==> config.mk <==
export PLATFORM = asap7
export DESIGN_NAME = uart_tx_module
export DESIGN_NICKNAME = d
export VERILOG_FILES = /design/src/rtl/uart_tx_module.sv
export SDC_FILE = /design/constraint.sdc
export NUM_CORES = 1
export LEC_CHECK = 0
export ABC_AREA = 1
export BUFFER_PORTS_ARGS = -buffer_cell BUFx2_ASAP7_75t_R
export CAP_MARGIN = 10
export CORE_UTILIZATION = 64
export CORNER = TC
export CTS_BUF_LIST = BUFx16f_ASAP7_75t_R
export CTS_CLUSTER_SIZE = 16
export DETAILED_ROUTE_END_ITERATION = 8
export MAX_ROUTING_LAYER = M5
export PLACE_DENSITY = 0.86
export SYNTH_ARGS = -nofsm -noshare
export SYNTH_HDL_FRONTEND = slang
export SYNTH_SLANG_ARGS = --single-unit
==> constraint.sdc <==
# times in ps, capacitances in fF
create_clock -name clk -period 605 [get_ports clk]
set_clock_uncertainty 15 [all_clocks]
set_input_delay 151.25 -clock clk [delete_from_list [all_inputs] [get_ports clk]]
set_output_delay 151.25 -clock clk [all_outputs]
set_load 0.5 [all_outputs]
==> src/rtl/uart_tx_module.sv <==
// UART transmitter: accepts a DEPTH-byte word over valid/ready and sends it
// as back-to-back 8N1 frames, byte 0 first, LSB first within each byte.
module uart_tx_module #(
    parameter int clk_mhz  = 50,
    parameter int boadrate = 9600,
    parameter int DEPTH    = 4
) (
    input  logic                  clk,
    input  logic                  rst,
    input  logic [DEPTH-1:0][7:0] data,
    input  logic                  valid,
    output logic                  ready,
    output logic                  tx,
    output logic                  busy,
    output logic                  done
);
    localparam int SCALE = clk_mhz * 1000 * 1000 / boadrate;
    localparam int IDXW  = (DEPTH > 1) ? $clog2(DEPTH) : 1;
    localparam logic [31:0]     RELOAD   = 32'(SCALE - 1);
    localparam logic [IDXW-1:0] LAST_IDX = IDXW'(DEPTH - 1);

    typedef enum logic [1:0] {
        S_IDLE  = 2'd0,
        S_START = 2'd1,
        S_DATA  = 2'd2,
        S_STOP  = 2'd3
    } state_t;

    state_t                r_state;
    logic [DEPTH-1:0][7:0] r_word;
    logic [31:0]           r_baud;
    logic [2:0]            r_bit;
    logic [IDXW-1:0]       r_idx;
    logic                  r_tx;
    logic                  r_ready;
    logic                  r_busy;
    logic                  r_done;

    logic                  w_tick;
    logic [7:0]            w_byte;
    logic [2:0]            w_next_bit;

    assign w_tick     = (r_baud == 32'd0);
    assign w_byte     = r_word[r_idx];
    assign w_next_bit = r_bit + 3'd1;

    // Frame sequencer; tx is driven straight from r_tx so the line never glitches.
    always_ff @(posedge clk) begin
        if (rst) begin
            r_state <= S_IDLE;
            r_word  <= '0;
            r_baud  <= 32'd0;
            r_bit   <= 3'd0;
            r_idx   <= '0;
            r_tx    <= 1'b1;
            r_ready <= 1'b1;
            r_busy  <= 1'b0;
            r_done  <= 1'b0;
        end else begin
            r_done <= 1'b0;
            case (r_state)
                S_IDLE: begin
                    r_tx <= 1'b1;
                    if (valid && r_ready) begin
                        r_word  <= data;
                        r_idx   <= '0;
                        r_bit   <= 3'd0;
                        r_baud  <= RELOAD;
                        r_tx    <= 1'b0;
                        r_ready <= 1'b0;
                        r_busy  <= 1'b1;
                        r_state <= S_START;
                    end
                end
                S_START: begin
                    if (w_tick) begin
                        r_baud  <= RELOAD;
                        r_bit   <= 3'd0;
                        r_tx    <= w_byte[0];
                        r_state <= S_DATA;
                    end else begin
                        r_baud <= r_baud - 32'd1;
                    end
                end
                S_DATA: begin
                    if (w_tick) begin
                        r_baud <= RELOAD;
                        if (r_bit == 3'd7) begin
                            r_tx    <= 1'b1;
                            r_state <= S_STOP;
                        end else begin
                            r_bit <= w_next_bit;
                            r_tx  <= w_byte[w_next_bit];
                        end
                    end else begin
                        r_baud <= r_baud - 32'd1;
                    end
                end
                S_STOP: begin
                    if (w_tick) begin
                        // Last byte returns to idle; otherwise the next start bit follows with no gap.
                        if (r_idx == LAST_IDX) begin
                            r_tx    <= 1'b1;
                            r_ready <= 1'b1;
                            r_busy  <= 1'b0;
                            r_done  <= 1'b1;
                            r_state <= S_IDLE;
                        end else begin
                            r_idx   <= r_idx + {{(IDXW-1){1'b0}}, 1'b1};
                            r_baud  <= RELOAD;
                            r_tx    <= 1'b0;
                            r_state <= S_START;
                        end
                    end else begin
                        r_baud <= r_baud - 32'd1;
                    end
                end
                default: begin
                    r_tx    <= 1'b1;
                    r_ready <= 1'b1;
                    r_busy  <= 1'b0;
                    r_state <= S_IDLE;
                end
            endcase
        end
    end

    assign ready = r_ready;
    assign busy  = r_busy;
    assign tx    = r_tx;
    assign done  = r_done;

endmodule

After elaboration in Yosys (flattened, before gate mapping):

Index checks and enable logic that the tools add are counted.

* add/subtract/negate cells: 3
* $lt $le $gt $ge: 2
* eq/ne operators: 14
* muxes and demuxes: 40
* bitwise gates (word level): 2
* reduce and logical (&&, ||, !) cells: 14

Operators by type and width (count)
* 32-bit 2-to-1 mux: 4
* 32-bit one-hot mux with 3 select lines: 1
* 32-bit logical NOT: 1
* 32-bit by 1-bit subtractor with 32-bit output, second input constant: 1
* 8-bit binary-select mux with 2-bit select: 1
* 2-bit 2-to-1 mux: 8
* 2-bit inequality test, second input constant: 8
* 1-bit 2-to-1 mux: 14
* 3-bit 2-to-1 mux: 4
* 5-bit AND reduction: 2
* 3-bit one-hot mux with 3 select lines: 1
* 8-bit 2-to-1 mux: 1
* 2-bit one-hot mux with 4 select lines: 1
* 4-bit AND reduction: 2
* 2-bit == test, second input constant: 3
* 3-bit by 4-bit less-than comparator with 1-bit output, second input constant: 1
* 1-bit one-hot mux with 2 select lines: 2
* 1-bit one-hot mux with 4 select lines: 1
* 2-bit one-hot mux with 2 select lines: 1
* 2-bit AND reduction: 2
* 3-bit by 1-bit adder with 3-bit output, second input constant: 1
* 1-bit binary-select mux with 3-bit select: 1
* 3-bit == test, second input constant: 1
* 2-bit by 3-bit less-than comparator with 1-bit output, second input constant: 1
* other kinds (11): 12

* flip-flop bits (word level): 75
* bits of input ports: 35
* output and inout port bits: 4
* logic and storage cells: 87

Logic depth before layout (Yosys ltp):

Gate-level depths: netlist of run 1.

* depth after elaboration: 7
* depth in mapped cells: 10
* depth with buffers taken out: 10

Worst setup path after synthesis of run 1:

OpenSTA, ideal clock, no wires.

* kind: input port to flip-flop
* from: input valid
* to: register r_word[14] in the netlist's numbering
* library setup time: 20.1 ps
* data arrival time: 326.6 ps
* required time: 569.9 ps
* path slack: 243.3 ps
* stages: 6
* buffers on the path: 2
* path through: AND2x2 > AND2x2 > INVx1 > BUFx2 > BUFx2 > OA211x2

* longest elaborated chain between the ends: 2

RTL lines
* start: declaration: RTL line 11 `input logic valid,`
* 1-bit logical AND: RTL line 64 `if (valid && r_ready) begin`
* 2-bit AND reduction (no source line)
* end signal: assignment: RTL line 65 `r_word <= data;`
* end: declaration: RTL line 30 `logic [DEPTH-1:0][7:0] r_word;`

Every way passes these cells.
A chain may end at the register's enable or synchronous reset.

Worst setup path after layout of run 1:

* from: register r_idx[1]
* to: register r_baud[0]

* longest elaborated chain between the ends: 3

RTL lines
* start: declaration: RTL line 33 `logic [IDXW-1:0] r_idx;`
* start signal: assignment: RTL line 109 `r_idx <= r_idx + {{(IDXW-1){1'b0}}, 1'b1};`
* 2-bit == test: RTL line 102 `if (r_idx == LAST_IDX) begin`
* 3-bit inequality test (no source line)
* 2-bit AND reduction (no source line)
* end signal: assignment: RTL line 82 `r_baud <= r_baud - 32'd1;`
* end signal: assignment: RTL line 96 `r_baud <= r_baud - 32'd1;`
* end signal: assignment: RTL line 115 `r_baud <= r_baud - 32'd1;`
* end: declaration: RTL line 31 `logic [31:0] r_baud;`

Every way passes these cells.

==> results.toml, run 1 <==
[outcome]
status = "complete, no violations"

[sta]
hold_violations = 0
min_period_ps = 408.1
tightest_slew_ps = 245.1
relSlewSlack = 0.2340
period_share = 0.6746
holdWs_ps = 37.90
setup_viol = 0
setup_tns_ps = 0
slew_viol_final = 0
rsz0062_at_grt = "no"
fin_ws_ps = 196.9
max_freq_ghz = 2.450

[clock_network]
cts_setup_buffers = 0
cts_resized = 0
clock_latency_ps = 50
root_buffer = "BUFx16f"
cts_htree_levels = 3
cts_hold_buf = 0
clk_pin_slew_ps = 12
clock_sinks = 75
cts_buffers = 9
cts_tree = "done"
cts_buffer_depth = 2

[synthesis]
ys_seq_area_frac = 0.3181
synth-async-reset-ratio = 0
ys_ff_latch = 75
synth_top_cell_area_share = 0.3181
synth_area_leaders = "DFFHQNx1 32%, NAND2x1 15%, AOI21x1 9.3%"
avgSynthCellArea_um2 = 0.1202
synthesis.area_um2 = 68.76
synth_area_leader_cell = "DFFHQNx1"
syn_inst = 572
syn_nets = 607
synth_flop_cell = "DFFHQNx1"
yosys_warnings = 1
synth_cell_types = 29

[worst_setup_path]
rrSetupSlack_ps = 197
crit_type = "flop to flop"
crit_path_end = "r_baud[0]$_SDFFE_PP0P_"
rr_endpoint = "r_baud[0]$_SDFFE_PP0P_"
r2r-start = "r_idx[1]$_SDFFE_PP0P_"
startpoint = "r_idx[1]$_SDFFE_PP0P_"
required_ps = 617
max_stage_delay_ps = 99
end_kind = "flop"
startpoint_type = "flop"
slowest_stage = "DFFHQNx1"
worstPathCellList = "INVx1, AND3x1, AO21x2, NAND2x1, AOI21x1"
crit_fanout = 31
cp.arrival_ps = 420
reg2reg_depth = 5

[floorplanning]
die_h_um = 12.37
initial_utilization = 0.6498
core_area_um2 = 105.8
die_w_um = 12.37
rows = 38
ios = 39
dieArea_um2 = 152.9

[routing]
wl_m2_um = 471
route.m3.wl_um = 563
firstDrtPassIters = 4
routed_wirelength_um = 1157
vias_per_cell = 6.859
wl_m4_um = 92
num_vias = 4671
top_layer_used = "M5"
drt_iter0_drc = 145
drc = 0
postRouteAntennaNets = 0
wire_per_inst_um = 1.699

[pwr]
p_leak_nw = 65.21
ir_worst_vdd_mv = 5.869
powerDensity_nw_per_um2 = 12280
combPwrFrac = 0.532
finalPower_uw = 927.0
switching_share = 0.4502
sequentialPowerShare = 0.280
p_int_uw = 509.6
power_frac_clock = 0.189
switchingPower_uw = 417.4

[global_routing]
grt_max_degree = 39
first_global_vias = 4437
grt_pass1_wl_um = 1953
overflow = 0
grtUsageTotal = 0.1274

[min_path]
worstHoldStart = "r_word[0]$_SDFFE_PP0P_"
min_path_type = "flop to flop"

[layout]
final_nets = 635
diodes = 0
syn2layout_area_growth_pct = 9.797
num-fill-cells = 539
seq_area_um2 = 21.87
multi_input_comb_area_um2 = 41.68
fin_util = 0.7134
drive_above_1_share = 0.2463

[placed_design]
dp_hpwl_um = 834.7
dp_slack_ps = 184.8
port_buffers = 38
routabilityCongestion = 0.5994

[run]
drv_cap = 0
==> kinds of logic (layout without fill, tap and decap cells) <==
group,count (synthesis),in the layout,share of synthesized area
AND/OR/NAND/NOR,229,229,0.3208
flip-flops,75,75,0.3181
AO/OA/AOI/OAI,162,162,0.2598
buffers and inverters,95,128,0.07570
XOR/XNOR,11,11,0.02566
==> cells in the final DEF, fill, tap and decap left out, types with 2 or more instances in the layout <==
master / count
NAND2x1: 121
DFFHQNx1: 75
INVx1: 68
AOI21x1: 55
NOR2x1: 43
BUFx2: 38
OAI21x1: 30
AO21x1: 27
OA21x2: 24
OA211x2: 23
AND2x2: 15
XOR2x2: 11
NAND3x1: 10
BUFx16f: 9
NOR2x2: 7
OR3x1: 7
AND3x1: 6
NOR3x1: 6
INVx2: 5
NAND2x2: 5
AND4x1: 4
BUFx3: 3
OR2x2: 2
INVx5: 2
==> power groups by stage <==
stage          clock network (mW)  logic [mW]  registers, mW
2_1_floorplan                   0       0.463          0.256
3_3_place_gp                    0       0.482          0.262
3_5_place_dp                    0       0.491          0.263
4_1_cts                     0.176       0.493          0.259
5_1_grt                     0.181       0.517          0.262
6_report                    0.175       0.493          0.259
==> Yosys cell counts, types with 11 or more instances <==
cell	instances
NAND2x1	121
DFFHQNx1	75
INVx1	69
AOI21x1	55
NOR2x1	43
OAI21x1	30
AO21x1	27
OA21x2	24
OA211x2	23
BUFx2	20
AND2x2	15
XOR2x2	11
==> worst min path at each step <==
| stage | to | slack [ps] | cells past startpoint |
|---|---|---|---|
| 3_5_place_dp | r_word[0]$_SDFFE_PP0P_ | 38 | 1 |
| 3_3_place_gp | r_word[0]$_SDFFE_PP0P_ | 38 | 1 |
| 2_1_floorplan | r_word[0]$_SDFFE_PP0P_ | 35 | 1 |
| 4_1_cts | r_word[0]$_SDFFE_PP0P_ | 38 | 1 |
| 6_report | r_word[0]$_SDFFE_PP0P_ | 38 | 1 |
| 5_1_grt | r_word[0]$_SDFFE_PP0P_ | 40 | 1 |
==> stage by stage <==
| stage | cells | instance area, um2 |
|---|---|---|
| 2_1_floorplan | 572 | 68.76 |
| 3_3_place_gp | 665 | 72.04 |
| 3_5_place_dp | 665 | 72.04 |
| 4_1_cts | 681 | 75.50 |
| 5_1_grt | 681 | 75.50 |
| 6_report | 681 | 75.50 |
==> final cells by class <==
cell class,count,area share
inverter,70,0.04094
multi-input combinational,402,0.5521
tap,76,0.02935
clock inverter,7,0.007532
sequential,75,0.2897
timing repair buffer,42,0.04210
clock buffer,9,0.03824
==> worst max-delay path: cells and delay by family (launching register included) <==
| family | cells | cell delay (ps) |
|---|---|---|
| compound gates | 2 | 113 |
| flops | 1 | 99 |
| buf+inv | 1 | 77 |
| simple gates | 2 | 73 |
==> registers in the layout (all words and copies together), names as in the netlist <==
register / flops
r_idx: 2
done: 1
r_bit: 3
tx: 1
ready: 1
busy: 1
r_state: 2
r_baud: 32
r_word: 32
==> per-layer routing <==
| metal | global-route usage | vias to the layer above |
|---|---|---|
| M5 | 0.03157 | 0 |
| M4 | 0.02342 | 37 |
| M3 | 0.1927 | 193 |
| M2 | 0.2304 | 2531 |
| M1 | - | 1910 |
| M6 | - | 0 |
| M7 | - | - |
Power figures use the tool's default switching activity.
==> run 2, diff against run 1 <==
CORE_UTILIZATION = 61   (was 64)
PLACE_DENSITY = 0.82   (was 0.86)
clock period = 390 ps   (was 605 ps; I/O delays follow)
==> results.toml, run 2 (synthesis results as in run 1) <==
[outcome]
status = "complete, no violations"

[worst_setup_path]
end_kind = "flop"
crit_fanout = 10
rrSetupSlack_ps = 31
slowest_stage = "DFFHQNx1"
max_stage_delay_ps = 69
reg2reg_depth = 10
worstPathCellList = "NAND2x2, NOR2x2, NAND2x2, NOR2x2, NAND2x2, NOR2x2, AO21x2, BUFx3, NAND2x1, AOI21x1"
cp.arrival_ps = 381
crit_type = "flop to flop"
startpoint_type = "flop"
required_ps = 412

[routing]
routed_wirelength_um = 1157
firstDrtPassIters = 4
vias_per_cell = 6.775
wire_per_inst_um = 1.679
postRouteAntennaNets = 0
num_vias = 4668
drt_iter0_drc = 63
drc = 0

[global_routing]
overflow = 0
grt_max_degree = 39
first_global_vias = 4503
grt_pass1_wl_um = 1992
grtUsageTotal = 0.1215

[min_path]
hold_depth = 1
min_path_type = "flop to flop"

[pwr]
p_leak_nw = 66.91
finalPower_mw = 1.464
combPwrFrac = 0.535
ir_worst_vdd_mv = 9.878
power_frac_clock = 0.190
sequentialPowerShare = 0.274
p_int_uw = 820.2
powerDensity_nw_per_um2 = 19120
switching_share = 0.4395
switchingPower_uw = 643.2

[layout]
final_cell_area_um2 = 76.55
syn2layout_area_growth_pct = 11.32
reg_top3 = "r_baud x32, r_word x32, r_bit x3"
layout_common_cells = "121 x NAND2x1, 75 x DFFHQNx1, 68 x INVx1, 55 x AOI21x1, 43 x NOR2x1"
layout.cells.non_filler = 689
num-fill-cells = 585
diodes = 0
layout_commonest_cell = "NAND2x1"
seq_area_um2 = 21.87
multi_input_comb_area_um2 = 41.68
final_nets = 643
fin_util = 0.6868
drive_above_1_share = 0.2537

[clock_network]
clock_latency_ps = 48
cts_tree = "done"
cts_htree_levels = 3
clock_sinks = 75
root_buffer = "BUFx16f"
cts_resized = 0
clk_pin_slew_ps = 11
cts_buffers = 9
cts_buffer_depth = 2
cts_hold_buf = 0
cts_setup_buffers = 0

[sta]
max_freq_ghz = 2.786
relSlewSlack = 0.6870
setup_viol = 0
holdWs_ps = 37.95
rsz0062_at_grt = "no"
min_period_ps = 359.0
fin_ws_ps = 31.01
period_share = 0.9205
slew_viol_final = 0
tightest_slew_ps = 100.2
setup_tns_ps = 0
hold_violations = 0

[placed_design]
dp.cells = 675
dp_hpwl_um = 849
routabilityCongestion = 0.6033
dp_slack_ps = 35.85
post_dp_cell_area_um2 = 73.03
port_buffers = 38

[floorplanning]
dieArea_um2 = 159.2
die_w_um = 12.62
die_h_um = 12.62
rows = 39
core_area_um2 = 111.5
ios = 39
initial_utilization = 0.6169

[run]
drv_cap = 0
[run 2: changes by cell type in the layout (fill, tap and decap cells not counted)]
cell / before / now
BUFx16f: 9 / 10
BUFx6f: 1 / 5
INVx2: 5 / 3
INVx5: 2 / 1
INVx3: 1 / 2
INVx6: 1 / 0
BUFx3: 3 / 7
[run 2: routing by layer]
metal | global-route usage | routed length (um) | share of wire
M7 | - | 0 | 0
M3 | 0.1768 | 547 | 0.47
M2 | 0.2286 | 491 | 0.42
M6 | - | 0 | 0
M5 | 0.02701 | 29 | 0.025
M4 | 0.02417 | 88 | 0.076
[run 2: final cells by class]
cell class                      instances  area share
Clock inverter                          4    0.004000
Multi-Input combinational cell        402      0.5446
Tap cell                               78     0.02971
Inverter                               70     0.04038
Clock buffer                           10     0.04190
Timing Repair Buffer                   50     0.05371
Sequential cell                        75      0.2857
[run 2: path summary, 6_finish.rpt]
path | start | to
worst max-delay path | r_baud[0]$_SDFFE_PP0P_ | r_baud[12]$_SDFFE_PP0P_
worst min-delay path | r_word[0]$_SDFFE_PP0P_ | r_word[0]$_SDFFE_PP0P_
worst max register to register | r_baud[0]$_SDFFE_PP0P_ | r_baud[12]$_SDFFE_PP0P_
worst min register to register | r_word[0]$_SDFFE_PP0P_ | r_word[0]$_SDFFE_PP0P_
[run 2: power groups by stage]
stage	sequential (mW)	clock, mW	combinational (mW)
CTS	0.402	0.280	0.785
global route	0.407	0.286	0.825
detailed placement	0.407	0	0.781
floorplan	0.398	0	0.719
finish	0.402	0.279	0.783
global placement	0.406	0	0.773
[run 2: critical path: cells and delay by family, from the launching register on]
family                 cells  cell delay [ps]
flip-flops                 1               69
buffers and inverters      1               42
AO/OA/AOI/OAI              2               59
AND/OR/NAND/NOR            7              160
==> run 3, diff against run 2 <==
REMOVE_ABC_BUFFERS = 1   (was unset)
==> results.toml, run 3 (synthesis results as in run 1) <==
[sta]
setup_viol = 0
period_share = 0.9145
min_period_ps = 356.7
setup_tns_ps = 0
hold_violations = 0
rsz0062_at_grt = "no"
slew_viol_final = 0
max_freq_ghz = 2.804
tightest_slew_ps = 113.7
relSlewSlack = 0.6448

[routing]
wire_per_inst_um = 1.668
postRouteAntennaNets = 0
routed_wirelength_um = 1156
num_vias = 4585
firstDrtPassIters = 3
drt_iter0_drc = 35
vias_per_cell = 6.616
drc = 0

[clock_network]
root_buffer = "BUFx16f"
cts_setup_buffers = 0
cts_resized = 0
clock_latency_ps = 47
clock_sinks = 75
cts_buffer_depth = 2
clk_pin_slew_ps = 11
cts_tree = "done"
cts_hold_buf = 0
cts_htree_levels = 3
cts_buffers = 9

[placed_design]
port_buffers = 38
routabilityCongestion = 0.5650
dp_hpwl_um = 876.2

[worst_setup_path]
required_ps = 413
crit_fanout = 13
cp.arrival_ps = 379
reg2reg_depth = 10
crit_type = "flop to flop"
startpoint_type = "flop"
r2r-start = "r_baud[0]$_SDFFE_PP0P_"
max_stage_delay_ps = 69
worstPathCellList = "NAND2x2, NOR2x2, NAND2x2, NOR2x2, NAND2x2, NOR2x2, AO21x2, BUFx6f, NAND2x1, AOI21x1"
rrSetupSlack_ps = 33
end_kind = "flop"
rr_endpoint = "r_baud[26]$_SDFFE_PP0P_"
slowest_stage = "DFFHQNx1"

[pwr]
ir_worst_vdd_mv = 10.48
powerDensity_nw_per_um2 = 18950
finalPower_mw = 1.449
p_leak_nw = 66.55

[floorplanning]
dieArea_um2 = 159.2
ios = 39
die_h_um = 12.62
die_w_um = 12.62
initial_utilization = 0.6169
core_area_um2 = 111.5
rows = 39

[min_path]
hold_end = "r_word[0]$_SDFFE_PP0P_"
hold_depth = 1
worstHoldStart = "r_word[0]$_SDFFE_PP0P_"
min_path_type = "flop to flop"

[outcome]
status = "complete, no violations"

[layout]
final_nets = 645
layout_commonest_cell = "NAND2x1"
syn2layout_area_growth_pct = 11.20
drive_above_1_share = 0.2520
layout_common_cells = "121 x NAND2x1, 75 x DFFHQNx1, 72 x INVx1, 55 x AOI21x1, 43 x NOR2x1"
reg_top3 = "r_baud x32, r_word x32, r_bit x3"
diodes = 0

[global_routing]
overflow = 0
first_global_vias = 4543
grt_pass1_wl_um = 1969
grt_max_degree = 39
grtUsageTotal = 0.1209

[run]
drv_cap = 0
-- run 3: how the worst max path moves through the flow --
stage                                       from                      end  slack (ps)  cells past startpoint
after global routing      r_baud[0]$_SDFFE_PP0P_  r_baud[21]$_SDFFE_PP0P_          20                     10
final                     r_baud[0]$_SDFFE_PP0P_  r_baud[26]$_SDFFE_PP0P_          33                     10
after global placement    r_baud[0]$_SDFFE_PP0P_  r_baud[21]$_SDFFE_PP0P_          46                     10
after floorplan                            valid  r_word[26]$_SDFFE_PP0P_         -59                      5
after CTS                 r_baud[0]$_SDFFE_PP0P_  r_baud[26]$_SDFFE_PP0P_          36                     10
after detailed placement  r_baud[0]$_SDFFE_PP0P_  r_baud[26]$_SDFFE_PP0P_          41                     10
-- run 3: layout make-up --
cell class | count | area [um2]
multi-input combinational | 402 | 41.68
timing repair buffer | 52 | 4.287
tap | 78 | 2.274
fill | 593 | 34.99
clock inverter | 7 | 0.3645
inverter | 70 | 3.091
sequential | 75 | 21.87
clock buffer | 9 | 2.887
-- run 3: critical path: cells and delay by family (launching register included) --
family                 cells  cell delay (ps)
AO/OA/AOI/OAI              2               61
AND/OR/NAND/NOR            7              160
buffers and inverters      1               35
flip-flops                 1               69
-- run 3: report_power, final --
group          internal [mW]  switching [mW]
registers              0.340          0.0601
clock network          0.162          0.0969
logic                  0.304           0.486
-- run 3: metrics by stage --
step           hold WS (ps)  setup WS, ps  cell area (um2)    util  cells
3_5_place_dp          38.99         40.86            73.21  0.6569    677
6_report              38.53         33.35            76.46  0.6860    693
2_1_floorplan         35.62        -58.92            66.63       -    547
4_1_cts               39.13         35.96            76.46  0.6860    693
3_3_place_gp          38.22         46.38            73.21  0.6569    677
5_1_grt               41.91         20.27            76.46  0.6860    693
-- run 3: routing by layer --
layer / routed length (um) / track usage / share of wire / vias up
M7: 0 / - / 0 / -
M6: 0 / - / 0 / 0
M5: 30 / 0.03313 / 0.026 / 0
M4: 53 / 0.02072 / 0.046 / 31
M3: 612 / 0.1980 / 0.53 / 157
M2: 459 / 0.1986 / 0.40 / 2467
M1: - / - / - / 1930
